==> config.mk <==
export PLATFORM = asap7
export DESIGN_NAME = llc_lookup_stage
export DESIGN_NICKNAME = d
export VERILOG_FILES = /design/src/rtl/llc_pkg.sv /design/src/rtl/llc_way_select.sv /design/src/rtl/llc_lookup_stage.sv
export SDC_FILE = /design/constraint.sdc
export NUM_CORES = 1
export LEC_CHECK = 0
export ABC_AREA = 1
export BUFFER_PORTS_ARGS = -buffer_cell BUFx2_ASAP7_75t_R
export CAP_MARGIN = 20
export CELL_PAD_IN_SITES_DETAIL_PLACEMENT = 0
export CELL_PAD_IN_SITES_GLOBAL_PLACEMENT = 1
export CORE_ASPECT_RATIO = 0.75
export CORE_MARGIN = 1.5
export CORE_UTILIZATION = 35
export CORNER = BC
export DETAILED_ROUTE_END_ITERATION = 16
export GPL_TIMING_DRIVEN = 0
export PLACE_DENSITY = 0.81
export SLEW_MARGIN = 40
export SYNTH_ARGS = -nofsm -noshare
export SYNTH_HDL_FRONTEND = slang
export SYNTH_SLANG_ARGS = --single-unit
==> constraint.sdc <==
# times in ps, capacitances in fF
create_clock -name clk -period 380 [get_ports clk]
set_clock_uncertainty 20 [all_clocks]
set_input_delay 38 -clock clk [delete_from_list [all_inputs] [get_ports clk]]
set_output_delay 38 -clock clk [all_outputs]
set_load 0.5 [all_outputs]
==> src/rtl/llc_pkg.sv <==
// rtl/llc_pkg.sv - shared widths, state encoding and lookup result type for the LLC lookup stage
package llc_pkg;

  localparam int LLC_WAYS       = 16;
  localparam int LLC_WAY_BITS   = 4;
  localparam int LLC_TAG_BITS   = 15;
  localparam int LLC_STATE_BITS = 3;
  localparam int LLC_CTRL_BITS  = 7;

  localparam logic [LLC_STATE_BITS-1:0] LLC_STATE_INVALID = '0;

  typedef struct packed {
    logic [LLC_WAY_BITS-1:0]  way;
    logic                     hit;
    logic                     empty;
    logic                     evict;
    logic [LLC_CTRL_BITS-1:0] ctrl;
  } llc_result_t;

endpackage

==> src/rtl/llc_way_select.sv <==
// rtl/llc_way_select.sv - combinational hit / rotating empty / evict way selection
module llc_way_select
  import llc_pkg::*;
#(
  parameter int WAYS       = LLC_WAYS,
  parameter int WAY_BITS   = LLC_WAY_BITS,
  parameter int TAG_BITS   = LLC_TAG_BITS,
  parameter int STATE_BITS = LLC_STATE_BITS,
  parameter int CTRL_BITS  = LLC_CTRL_BITS
) (
  input  logic [TAG_BITS-1:0]        in_tag,
  input  logic [WAYS*TAG_BITS-1:0]   in_tags,
  input  logic [WAYS*STATE_BITS-1:0] in_states,
  input  logic [WAY_BITS-1:0]        in_evict_way,
  input  logic [CTRL_BITS-1:0]       in_ctrl,
  output llc_result_t                res
);

  logic                hit_found;
  logic                empty_found;
  logic [WAY_BITS-1:0] hit_way;
  logic [WAY_BITS-1:0] empty_way;
  logic [WAY_BITS-1:0] idx;

  // Lowest matching valid way wins a hit; otherwise the first INVALID way
  // starting at the evict pointer (wrapping) is filled; otherwise evict.
  always_comb begin
    res         = '0;
    hit_found   = 1'b0;
    empty_found = 1'b0;
    hit_way     = '0;
    empty_way   = '0;
    idx         = '0;
    for (int i = 0; i < WAYS; i++) begin
      if (!hit_found &&
          in_tags[i*TAG_BITS +: TAG_BITS] == in_tag &&
          in_states[i*STATE_BITS +: STATE_BITS] != LLC_STATE_INVALID) begin
        hit_found = 1'b1;
        hit_way   = WAY_BITS'(i);
      end
    end
    for (int k = 0; k < WAYS; k++) begin
      idx = in_evict_way + WAY_BITS'(k);
      if (!empty_found && in_states[idx*STATE_BITS +: STATE_BITS] == LLC_STATE_INVALID) begin
        empty_found = 1'b1;
        empty_way   = idx;
      end
    end
    res.ctrl = in_ctrl;
    if (hit_found) begin
      res.way = hit_way;
      res.hit = 1'b1;
    end else if (empty_found) begin
      res.way   = empty_way;
      res.empty = 1'b1;
    end else begin
      res.way   = in_evict_way;
      res.evict = 1'b1;
    end
  end

endmodule

==> src/rtl/llc_lookup_stage.sv <==
// rtl/llc_lookup_stage.sv - registered LLC lookup stage with 2-entry skid buffer and hit/miss counters
module llc_lookup_stage
  import llc_pkg::*;
#(
  parameter int WAYS       = LLC_WAYS,
  parameter int WAY_BITS   = LLC_WAY_BITS,
  parameter int TAG_BITS   = LLC_TAG_BITS,
  parameter int STATE_BITS = LLC_STATE_BITS,
  parameter int CTRL_BITS  = LLC_CTRL_BITS
) (
  input  logic                        clk,
  input  logic                        rst,
  input  logic                        flush,
  input  logic                        in_valid,
  output logic                        in_ready,
  input  logic [TAG_BITS-1:0]         in_tag,
  input  logic [WAYS*TAG_BITS-1:0]    in_tags,
  input  logic [WAYS*STATE_BITS-1:0]  in_states,
  input  logic [WAY_BITS-1:0]         in_evict_way,
  input  logic [CTRL_BITS-1:0]        in_ctrl,
  output logic                        out_valid,
  input  logic                        out_ready,
  output logic [WAY_BITS-1:0]         out_way,
  output logic                        out_hit,
  output logic                        out_empty,
  output logic                        out_evict,
  output logic [CTRL_BITS-1:0]        out_ctrl,
  output logic [15:0]                 hit_cnt,
  output logic [15:0]                 miss_cnt
);

  llc_result_t lookup;
  llc_result_t main_res;
  llc_result_t skid_res;
  logic        main_valid;
  logic        skid_valid;
  logic        accept;
  logic        out_fire;

  llc_way_select #(
    .WAYS       (WAYS),
    .WAY_BITS   (WAY_BITS),
    .TAG_BITS   (TAG_BITS),
    .STATE_BITS (STATE_BITS),
    .CTRL_BITS  (CTRL_BITS)
  ) u_way_select (
    .in_tag       (in_tag),
    .in_tags      (in_tags),
    .in_states    (in_states),
    .in_evict_way (in_evict_way),
    .in_ctrl      (in_ctrl),
    .res          (lookup)
  );

  // in_ready comes straight from the skid flag so it never depends on out_ready.
  assign in_ready  = !skid_valid;
  assign accept    = in_valid && in_ready;
  assign out_fire  = main_valid && out_ready;

  assign out_valid = main_valid;
  assign out_way   = main_res.way;
  assign out_hit   = main_res.hit;
  assign out_empty = main_res.empty;
  assign out_evict = main_res.evict;
  assign out_ctrl  = main_res.ctrl;

  // Main/skid slot update; flush wins over everything, skid refills main first.
  always_ff @(posedge clk or negedge rst) begin
    if (!rst) begin
      main_valid <= 1'b0;
      skid_valid <= 1'b0;
      main_res   <= '0;
      skid_res   <= '0;
    end else if (flush) begin
      main_valid <= 1'b0;
      skid_valid <= 1'b0;
    end else if (skid_valid) begin
      if (out_ready) begin
        main_res   <= skid_res;
        skid_valid <= 1'b0;
      end
    end else if (accept) begin
      if (!main_valid || out_ready) begin
        main_res   <= lookup;
        main_valid <= 1'b1;
      end else begin
        skid_res   <= lookup;
        skid_valid <= 1'b1;
      end
    end else if (out_fire) begin
      main_valid <= 1'b0;
    end
  end

  // Saturating hit/miss counters, bumped on each output handshake.
  always_ff @(posedge clk or negedge rst) begin
    if (!rst) begin
      hit_cnt  <= '0;
      miss_cnt <= '0;
    end else if (out_fire) begin
      if (main_res.hit) begin
        if (hit_cnt != 16'hFFFF) hit_cnt <= hit_cnt + 16'd1;
      end else begin
        if (miss_cnt != 16'hFFFF) miss_cnt <= miss_cnt + 16'd1;
      end
    end
  end

endmodule

==> metrics.md, run 1 <==
| Metric | Value |
|---|---|
| Outcome | `complete, but fails checks` |
| Failing checks | `setup timing` |
| Core Area | `523.7 um2` |
| Finished Layout Cells | `2357` |
| # rows | `73` |
| Clock Path Buffers | `2` |
| Post-Synthesis Mean Instance Area | `0.1098 um2` |
| First-pass GRT wire length | `9.360 mm` |
| Hold Startpoint | `in_ctrl[1]` |
| DRT M2 WL | `2.498 mm` |
| Vias in the first global route | `15890` |
| Reg-to-reg endpoint | `hit_cnt[13]$_DFFE_PN0P_` |
| Arr. time, crit path | `403 ps` |
| Hold path endpoint | `skid_res[1]$_DFFE_PN0P_` |
| Initial core utilization | `35.49%` |
| Die area | `679.7 um2` |
| Synthesis Warnings | `1` |
| Total length of routed M3 wires | `2.753 mm` |
| Max-slew violations | `0` |
| Remaining global-route overflow | `0` |
| Maximum vdd drop | `3163 uV` |
| Post-DP HPWL | `5.618 mm` |
| R2R depth | `13` |
| Worst slew margin | `74.63%` |
| Total number of vias | `17194` |
| Drt pass-1 iters | `4` |
| Crit path launch type | `input pin` |
| CTS buffer count | `9` |
| Detailed-route wire length per cell | `2.779 um` |
| Iter 0 DRT Violations | `275` |
| Hold Crit Class | `in -> reg` |
| Fill cell count | `2799` |
| Tot GR Track Use | `11.14%` |
| Tot Pwr | `1.557 mW` |
| Clk sinks | `62` |
| Io pins | `367` |
| Power per cell area | `6815 nW/um2` |
| Max-cap violations | `0` |
| Crit. End Element | `register` |
| RePlAce Congestion | `0.6321` |
| H-tree depth | `3` |
| CTS Root Cell | `BUFx8` |
| Leakage | `144.4 nW` |
| Residual DRC | `0` |
| RR Startpoint | `hit_cnt[1]$_DFFE_PN0P_` |
| Setup TNS Final | `-43.05 ps` |
| Layout cell share with drive strength beyond 1 | `38.96%` |
| Placed Cells | `2292` |
| Area grow syn2layout | `22.91%` |
| Post-placement setup slack | `-77.67 ps` |
| Die X-Extent | `29.61 um` |
| Finished Core Util | `43.62%` |
| Clock-pin transition on the worst setup and hold timing paths | `12 ps` |
| Sequential element share of the synthesized area | `12.65%` |
| Max Freq | `2580 MHz` |
| Design area | `228.4 um2` |
| Synth cell types | `45` |
| Pin count of the biggest net entering global routing | `27` |
| WL final | `6.549 mm` |
| Period Utilization, post-route | `102.0%` |
| M4 WL | `967 um` |
| Register bit total from synthesis | `62` |
| Hold WS | `3.719 ps` |
| Data required time of the worst path | `395 ps` |
| Final worst path period need | `387.6 ps` |
| Fin. Hold Viols | `0` |
| Flop2flop setup slack | `15 ps` |
| Die Y | `22.96 um` |
| DP Area | `220.4 um2` |
| ANT cells | `0` |
| Port Buffer Count | `353` |
| Remaining antenna violation count | `0` |
| Hold depth | `3` |
| Worst path setup slack after routing | `-7.618 ps` |
| # nets final | `2488` |
| Via density | `7.295` |
| Worst skew pair latency | `40 ps` |
| Setup CP Type | `in -> reg` |
| Cells after synthesis | `1693` |
| Mapped Area | `185.9 um2` |
| CP max FO | `5` |
| # setup viols final | `7` |
| Worst slew pin tran | `81.20 ps` |
| CTS tree | `built` |
| RSZ-0062 raised after global routing | `yes` |
## metal layers
layer / track usage, % / share of wire [%] / vias to the layer above
M7: 0 / 0 / -
M6: 0 / 0 / 2
M5: 3.227 / 5.0 / 2
M4: 5.442 / 15 / 242
M3: 20.00 / 42 / 1439
M2: 26.15 / 38 / 9112
M1: - / - / 6397
## kinds of logic after synthesis
logic type / Yosys count / synth area share (%)
XOR/XNOR: 215 / 18.57
flip-flops: 62 / 12.65
AO/OA/AOI/OAI: 318 / 19.09
buffers and inverters: 362 / 10.29
other: 1 / 0.02353
AND/OR/NAND/NOR: 735 / 39.38
## worst max-delay path, cell delays in order
cell and delay (ps):
BUFx12f 11, BUFx12f 13, XNOR2x1 22, BUFx6f 18, BUFx6f 12, AOI21x1 10
AOI21x1 11, NOR2x1 14, OAI21x1 11, NAND2x2 15, NOR2x2 11, NAND3x2 17
NOR3x2 17, NAND3x2 20, NOR3x2 20, NAND3x2 22, NOR2x2 12, NAND2x2 12
NOR2x2 11, BUFx3 16, NAND2x1 8, NOR2x1 9, NOR2x1 10, AOI21x1 10
AO21x2 20
## cells in the mapped netlist, drive strengths merged
cell type | number | share of area [%]
AND2 | 56 | 2.6
AND3 | 32 | 1.5
AND4 | 21 | 1.2
AND5 | 27 | 1.7
AO21 | 93 | 4.4
AO22 | 19 | 1.3
AO221 | 10 | 0.78
AO32 | 1 | 0.063
AOI21 | 57 | 3.6
AOI211 | 7 | 0.66
AOI22 | 4 | 0.31
AOI221 | 1 | 0.11
BUF | 65 | 3.2
DFFASRHQN | 62 | 13
INV | 297 | 7.1
NAND2 | 183 | 8.9
NAND3 | 35 | 3.2
NOR2 | 259 | 12
NOR3 | 31 | 2.8
OA21 | 27 | 1.5
OA211 | 9 | 0.56
OA22 | 1 | 0.078
OAI21 | 80 | 5.0
OAI22 | 9 | 0.71
OR2 | 12 | 0.56
OR3 | 4 | 0.19
OR4 | 45 | 2.5
OR5 | 30 | 1.9
TIEHI | 1 | 0.024
XNOR2 | 91 | 7.9
XOR2 | 124 | 11
## power by group
| part | switching [mW] | internal (mW) |
|---|---|---|
| clock network | 0.101 | 0.146 |
| registers | 0.0400 | 0.283 |
| logic | 0.507 | 0.481 |
## what timing repair did
item                                   CTS  global route
pin swaps                               33             4
endpoints found under the hold margin   24             0
resized for setup                       24             7
setup buffers                           32             6
gates cloned                             1             0
setup endpoints to repair               11            13
hold buffers                            10             0
## sequential cells by signal, indices dropped and copies added, names as in the netlist
register	count
hit_cnt	16
miss_cnt	16
out_ctrl	7
out_empty	1
out_evict	1
out_hit	1
out_valid	1
out_way	4
skid_res	14
skid_valid	1
## cell usage in the layout, fill, tap and decap left out, types with 10 or more instances in the layout
master | Yosys | routed
INVx2 | 6 | 12
AO221x1 | 10 | 10
AO22x1 | 19 | 19
OAI21x1 | 80 | 80
AND2x2 | 56 | 55
DFFASRHQNx1 | 62 | 62
XNOR2x2 | 90 | 90
OR5x1 | 30 | 30
OA21x2 | 27 | 27
NAND2x1 | 173 | 170
BUFx2 | 46 | 405
BUFx8 | 0 | 10
AO21x1 | 91 | 91
BUFx3 | 6 | 42
XOR2x2 | 123 | 123
NAND3x1 | 33 | 30
AND3x1 | 32 | 32
INVx1 | 289 | 282
NOR3x1 | 29 | 29
AOI21x1 | 57 | 57
AND4x1 | 21 | 21
TIEHIx1 | 1 | 62
AND5x1 | 27 | 27
OR4x1 | 45 | 45
NOR2x1 | 253 | 252
NAND2x2 | 10 | 13
OR2x2 | 12 | 12
## layout make-up
type / instances / area, um2 / share of cell area (%)
Inverter: 297 / 13.31 / 5.827
Sequential cell: 62 / 23.50 / 10.29
Tie cell: 62 / 2.712 / 1.187
Clock buffer: 12 / 2.056 / 0.8999
Clock inverter: 4 / 0.3499 / 0.1532
Buffer: 65 / 6.444 / 2.821
Tap cell: 183 / 5.336 / 2.336
Timing Repair Buffer: 404 / 30.85 / 13.51
Multi-Input combinational cell: 1268 / 143.9 / 62.98
## worst max path at each step
stage	start	end	slack, ps	cells past startpoint
after floorplan	in_evict_way[1]	out_way[2]$_DFFE_PN0P_	-22	22
after global placement	in_evict_way[0]	out_way[2]$_DFFE_PN0P_	-73	23
after detailed placement	in_evict_way[0]	out_way[2]$_DFFE_PN0P_	-78	23
after CTS	in_evict_way[0]	skid_res[11]$_DFFE_PN0P_	-2	25
after global routing	in_evict_way[0]	skid_res[12]$_DFFE_PN0P_	-18	25
final	in_evict_way[0]	skid_res[11]$_DFFE_PN0P_	-8	25
Note: power is estimated with default switching activity, not from simulation.
==> run 2, diff against run 1 <==
--- a/config.mk
+++ b/config.mk
@@ -21,3 +21,4 @@
 export SYNTH_ARGS = -nofsm -noshare
 export SYNTH_HDL_FRONTEND = slang
 export SYNTH_SLANG_ARGS = --single-unit
+export TNS_END_PERCENT = 5
==> run 2 against run 1 <==
Against the previous run: the run still ends with setup timing unresolved; power increased by 0.22%; final area fell by 0.59%; cell count fell by 0.47%; sequential share of layout area up 0.061 points; critical path type unchanged; critical endpoint is now skid_res[12]$_DFFE_PN0P_; largest cell class unchanged.
==> metrics.md, run 2 (synthesis results as in run 1) <==
| Metric | Value |
|---|---|
| Outcome | `complete, but fails checks` |
| Failing checks | `setup timing` |
| Remaining global-route overflow | `0` |
| Period Utilization, post-route | `102.5%` |
| # nets final | `2477` |
| Power per cell area | `6871 nW/um2` |
| Finished Layout Cells | `2346` |
| Via density | `7.269` |
| CP max FO | `8` |
| Final worst path period need | `389.3 ps` |
| Finished Core Util | `43.37%` |
| Io pins | `367` |
| Commonest non-fill, non-tap cell in the layout | `BUFx2` |
| Total number of vias | `17053` |
| Fin. Hold Viols | `0` |
| Placed Cells | `2292` |
| Clk sinks | `62` |
| Crit path launch type | `input pin` |
| Remaining antenna violation count | `0` |
| Crit. End Element | `register` |
| Setup CP Type | `in -> reg` |
| Max-cap violations | `0` |
| CTS buffer count | `9` |
| Residual DRC | `0` |
| CP max stage cell | `OR4x1` |
| Worst path setup slack after routing | `-9.350 ps` |
| Initial core utilization | `35.49%` |
| Pin count of the biggest net entering global routing | `27` |
| Data required time of the worst path | `394 ps` |
| Most frequent cells in the layout | `BUFx2, INVx1, NOR2x1` |
| Critical Path, Cell by Cell | `BUFx2 > INVx2 > NAND2x1 > AND2x2 > INVx1 > OR4x1 > OR4x1 > NAND2x1 > NOR2x1 > NAND3x1 > NOR3x1 > NAND3x1 > NOR3x1 > NAND3x1 > NOR2x1 > NAND2x1 > OAI21x1 > OAI21x1 > OAI21x1` |
| Die Y | `22.96 um` |
| WP buf/inv | `3` |
| Detailed-route wire length per cell | `2.801 um` |
| First-pass GRT wire length | `9.324 mm` |
| # rows | `73` |
| Die X-Extent | `29.61 um` |
| ANT cells | `0` |
| Arr. time, crit path | `404 ps` |
| Crit path max-delay family | `simple AND/OR/NAND/NOR gates` |
| Post-DP HPWL | `5.643 mm` |
| Port Buffer Count | `353` |
| RePlAce Congestion | `0.6408` |
| Clock-pin transition on the worst setup and hold timing paths | `11 ps` |
| Max Freq | `2568 MHz` |
| Worst skew pair latency | `40 ps` |
| Max-slew violations | `0` |
| Maximum vdd drop | `3628 uV` |
| CTS tree | `built` |
| CTS Root Cell | `BUFx8` |
| Biggest regs | `hit_cnt (16), miss_cnt (16), skid_res (14)` |
| H-tree depth | `3` |
| Design area | `227.1 um2` |
| Drt pass-1 iters | `4` |
| Clock Path Buffers | `2` |
| Vias in the first global route | `15675` |
| Tot GR Track Use | `11.16%` |
| Worst slew margin | `76.51%` |
| # setup viols final | `7` |
| Layout cell share with drive strength beyond 1 | `38.42%` |
| DP Area | `220.2 um2` |
| Iter 0 DRT Violations | `306` |
| Die area | `679.7 um2` |
| Area grow syn2layout | `22.18%` |
| Leakage | `143.0 nW` |
| Worst path max stage delay | `30 ps` |
| Post-placement setup slack | `-76.02 ps` |
| WL final | `6.572 mm` |
| Hold Crit Class | `in -> reg` |
| Core Area | `523.7 um2` |
| Hold WS | `4.200 ps` |
| Worst slew pin tran | `75.18 ps` |
| RSZ-0062 raised after global routing | `yes` |
## run 2: through the flow
stage / total power, mW / TNS, ps
after floorplan: 1.032 / -122.5
after global placement: 1.252 / -731.3
after detailed placement: 1.262 / -778.9
after CTS: 1.557 / -22.14
after global routing: 1.613 / -126.6
final: 1.560 / -29.80
## run 2: area by class of cell
type                    instances  area [um2]
clock inverters                 1      0.1021
clock buffers                  15       2.493
repair buffers                393       29.96
inverters                     297       13.33
fillers                      2814       296.6
tie cells                      62       2.712
multi-input cells            1268       143.3
well taps                     183       5.336
plain buffers                  65       6.313
flip-flops and latches         62       23.50
## run 2: worst paths after layout
path	startpoint	endpoint	slack [ps]	cells after the start
setup / recovery	in_tag[6]	skid_res[12]$_DFFE_PN0P_	-9	19
hold / removal	in_ctrl[0]	skid_res[0]$_DFFE_PN0P_	4	3
setup reg to reg	hit_cnt[2]$_DFFE_PN0P_	hit_cnt[13]$_DFFE_PN0P_	9	13
hold reg to reg	skid_res[12]$_DFFE_PN0P_	skid_res[12]$_DFFE_PN0P_	18	1
max in group asynchronous	rst	skid_res[1]$_DFFE_PN0P_	313	3
min in group asynchronous	rst	out_ctrl[2]$_DFFE_PN0P_	5	3
## run 2: layer usage
layer / GRT usage (%) / share of wire, % / wire, um / vias to the layer above
M1: - / - / - / 6376
M2: 26.27 / 38 / 2517 / 9049
M3: 20.30 / 42 / 2791 / 1376
M4: 5.152 / 14 / 944 / 248
M5: 3.146 / 4.9 / 319 / 2
M6: 0 / 0 / 0 / 2
M7: 0 / 0 / 0 / -
## run 2: what timing repair did
action / in CTS / in global routing
pin swaps: 23 / 9
cloned: 3 / 0
gates resized for setup: 26 / 8
setup endpoints to repair: 11 / 11
setup buffers: 22 / 4
hold endpoints to repair: 18 / 0
hold buffers: 9 / 0
## run 2: worst min-delay path, stage by stage
cell and delay (ps):
BUFx2 11, BUFx2 13, AO21x1 14
## run 2: power by group
group,switching (mW),total (mW),internal (mW)
registers,0.0405,0.324,0.283
clock network,0.0928,0.264,0.171
logic,0.501,0.972,0.472
==> run 3, diff against run 2 <==
--- a/config.mk
+++ b/config.mk
@@ -7,7 +7,7 @@
 export LEC_CHECK = 0
 export ABC_AREA = 1
 export BUFFER_PORTS_ARGS = -buffer_cell BUFx2_ASAP7_75t_R
-export CAP_MARGIN = 20
+export CAP_MARGIN = 5
 export CELL_PAD_IN_SITES_DETAIL_PLACEMENT = 0
 export CELL_PAD_IN_SITES_GLOBAL_PLACEMENT = 1
 export CORE_ASPECT_RATIO = 0.75
@@ -17,6 +17,7 @@
 export DETAILED_ROUTE_END_ITERATION = 16
 export GPL_TIMING_DRIVEN = 0
 export PLACE_DENSITY = 0.81
+export RECOVER_POWER = 50
 export SLEW_MARGIN = 40
 export SYNTH_ARGS = -nofsm -noshare
 export SYNTH_HDL_FRONTEND = slang
==> run 3 against run 2 <==
Against the previous run: the flow still finishes with violations (setup timing); sequential cell count stayed put; via count is 0.42% lower; maximum frequency hardly changed; sequential share of layout area hardly changed; global-route usage stayed put; sequential power hardly changed; register-to-register slack hardly changed; first-iteration DRC count is 4.2% lower; worst setup slack better by 0.33 ps; final area is 0.22% lower; clock power hardly changed; hold slack better by 0.091 ps; largest power group unchanged.
==> metrics.md, run 3 (synthesis results as in run 1) <==
| Metric | Value |
|---|---|
| Final worst path period need | `389.0 ps` |
| Comb power frac | `62.3%` |
| # nets final | `2477` |
| Finished Core Util | `43.27%` |
| Design area | `226.6 um2` |
| CP max stage cell | `XNOR2x1` |
| Total number of vias | `16982` |
| Maximum vdd drop | `3627 uV` |
| Pin count of the biggest net entering global routing | `27` |
| Arr. time, crit path | `394 ps` |
| Worst slew margin | `72.30%` |
| Crit. End Element | `register` |
| Area grow syn2layout | `21.91%` |
| RSZ-0062 raised after global routing | `yes` |
| Crit path launch type | `input pin` |
| First-pass GRT wire length | `9.324 mm` |
| Outcome | `complete, but fails checks` |
| Fin. Hold Viols | `0` |
| Post-placement setup slack | `-76.02 ps` |
| Period Utilization, post-route | `102.4%` |
| Commonest non-fill, non-tap cell in the layout | `BUFx2` |
| # setup viols final | `6` |
| Detailed-route wire length per cell | `2.801 um` |
| Core Area | `523.7 um2` |
| Max-cap violations | `0` |
| Sequential cell area | `23.50 um2` |
| Biggest regs | `hit_cnt (16), miss_cnt (16), skid_res (14)` |
| Most frequent cells in the layout | `BUFx2, INVx1, NOR2x1` |
| Worst path setup slack after routing | `-9.022 ps` |
| RePlAce Congestion | `0.6408` |
| Clock-pin transition on the worst setup and hold timing paths | `11 ps` |
| Die X-Extent | `29.61 um` |
| CTS tree | `built` |
| Most frequent cell on the critical path | `NAND2x2` |
| Remaining global-route overflow | `0` |
| Hold WS | `4.292 ps` |
| ANT cells | `0` |
| Initial core utilization | `35.49%` |
| Io pins | `367` |
| Hold Crit Class | `in -> reg` |
| H-tree depth | `3` |
| # rows | `73` |
| Layout cell share with drive strength beyond 1 | `38.42%` |
| Crit path launch | `in_evict_way[0]` |
| WL final | `6.572 mm` |
| Sequential Power Share | `20.8%` |
| Data required time of the worst path | `385 ps` |
| Worst skew pair latency | `40 ps` |
| Die area | `679.7 um2` |
| Clock Path Buffers | `2` |
| CTS Root Cell | `BUFx8` |
| Leakage | `142.5 nW` |
| Remaining antenna violation count | `0` |
| CP max FO | `5` |
| Max Freq | `2571 MHz` |
| Max-slew violations | `0` |
| RR Startpoint | `hit_cnt[2]$_DFFE_PN0P_` |
| DP Area | `220.2 um2` |
| Fill cell count | `2820` |
| Worst slew pin tran | `88.63 ps` |
| Post-DP HPWL | `5.643 mm` |
| Iter 0 DRT Violations | `293` |
| Drt pass-1 iters | `4` |
| Via density | `7.239` |
| P_sw | `0.6332 mW` |
| Power per cell area | `6874 nW/um2` |
| Tot GR Track Use | `11.16%` |
| Failing checks | `setup timing` |
| Switching Fraction | `40.66%` |
| Worst path max stage delay | `28 ps` |
| Critical Path, Cell by Cell | `BUFx12f > BUFx12f > XNOR2x1 > BUFx6f > AOI21x1 > AOI21x1 > NOR2x1 > OAI21x1 > NAND2x2 > NOR2x2 > NAND3x2 > NOR3x2 > NAND3x2 > NOR3x2 > NAND3x2 > NOR2x2 > NAND2x2 > NOR2x2 > NAND2x2 > NAND2x2 > AOI21x1 > NOR3x1 > OAI21x1` |
| Cell-internal power | `0.9242 mW` |
| Vias in the first global route | `15675` |
| Setup CP Type | `in -> reg` |
| Clk sinks | `62` |
| Area of the multi-input gates | `143.3 um2` |
| Die Y | `22.96 um` |
| Port Buffer Count | `353` |
| Hold Startpoint | `in_ctrl[0]` |
| CTS buffer count | `9` |
| Residual DRC | `0` |
| Setup TNS Final | `-30.42 ps` |
| Clock share of power | `17.0%` |
==> run 3: routing by layer <==
layer,part of all wire [%],global-route usage [%],routed length (um)
M2,38,26.27,2520
M3,43,20.30,2799
M4,14,5.152,933
M5,4.8,3.146,318
M6,0,0,0
M7,0,0,0
==> run 3: worst paths after layout <==
path                                                  to  slack [ps]  depth (start not counted)
worst min register to register  skid_res[12]$_DFFE_PN0P_          18                          1
max in group asynchronous        miss_cnt[7]$_DFFE_PN0P_         301                          3
min in group asynchronous        out_ctrl[4]$_DFFE_PN0P_           6                          3
worst min-delay path             skid_res[0]$_DFFE_PN0P_           4                          3
worst max register to register   hit_cnt[13]$_DFFE_PN0P_           9                         13
worst max-delay path              out_way[2]$_DFFE_PN0P_          -9                         23
==> run 3: layout make-up <==
| cell class | count | share of cell area, % |
|---|---|---|
| clock inverter | 1 | 0.04504 |
| tie | 62 | 1.197 |
| clock buffer | 15 | 1.100 |
| inverter | 297 | 5.881 |
| buffer | 65 | 2.786 |
| timing repair buffer | 393 | 13.00 |
| tap | 183 | 2.355 |
| sequential | 62 | 10.37 |
| multi-input combinational | 1268 | 63.26 |
==> run 3: power by group through the flow <==
stage,Clock (mW),Combinational (mW),Sequential (mW)
after floorplan,0,0.708,0.324
after global placement,0,0.925,0.327
after detailed placement,0,0.934,0.328
after CTS,0.268,0.965,0.324
after global routing,0.274,1.01,0.327
final,0.264,0.970,0.324
==> run 3: worst max-delay path, delay by kind of cell <==
family,cells,cell delay [ps]
AO/OA/AOI/OAI,5,62
AND/OR/NAND/NOR,14,209
buffers and inverters,3,47
XOR/XNOR,1,28
==> run 3: through the flow <==
stage | power (mW) | cells
5_1_grt | 1.611 | 2346
6_report | 1.558 | 2346
2_1_floorplan | 1.032 | 1754
4_1_cts | 1.557 | 2342
3_5_place_dp | 1.262 | 2292
3_3_place_gp | 1.252 | 2290
==> run 3: repair_timing <==
action | CTS | global route
setup buffers | 22 | 4
hold endpoints to repair | 18 | 0
pin swaps | 23 | 9
endpoints found under the setup margin | 11 | 11
gates resized for setup | 26 | 8
cloned | 3 | 0
hold buffers | 9 | 0
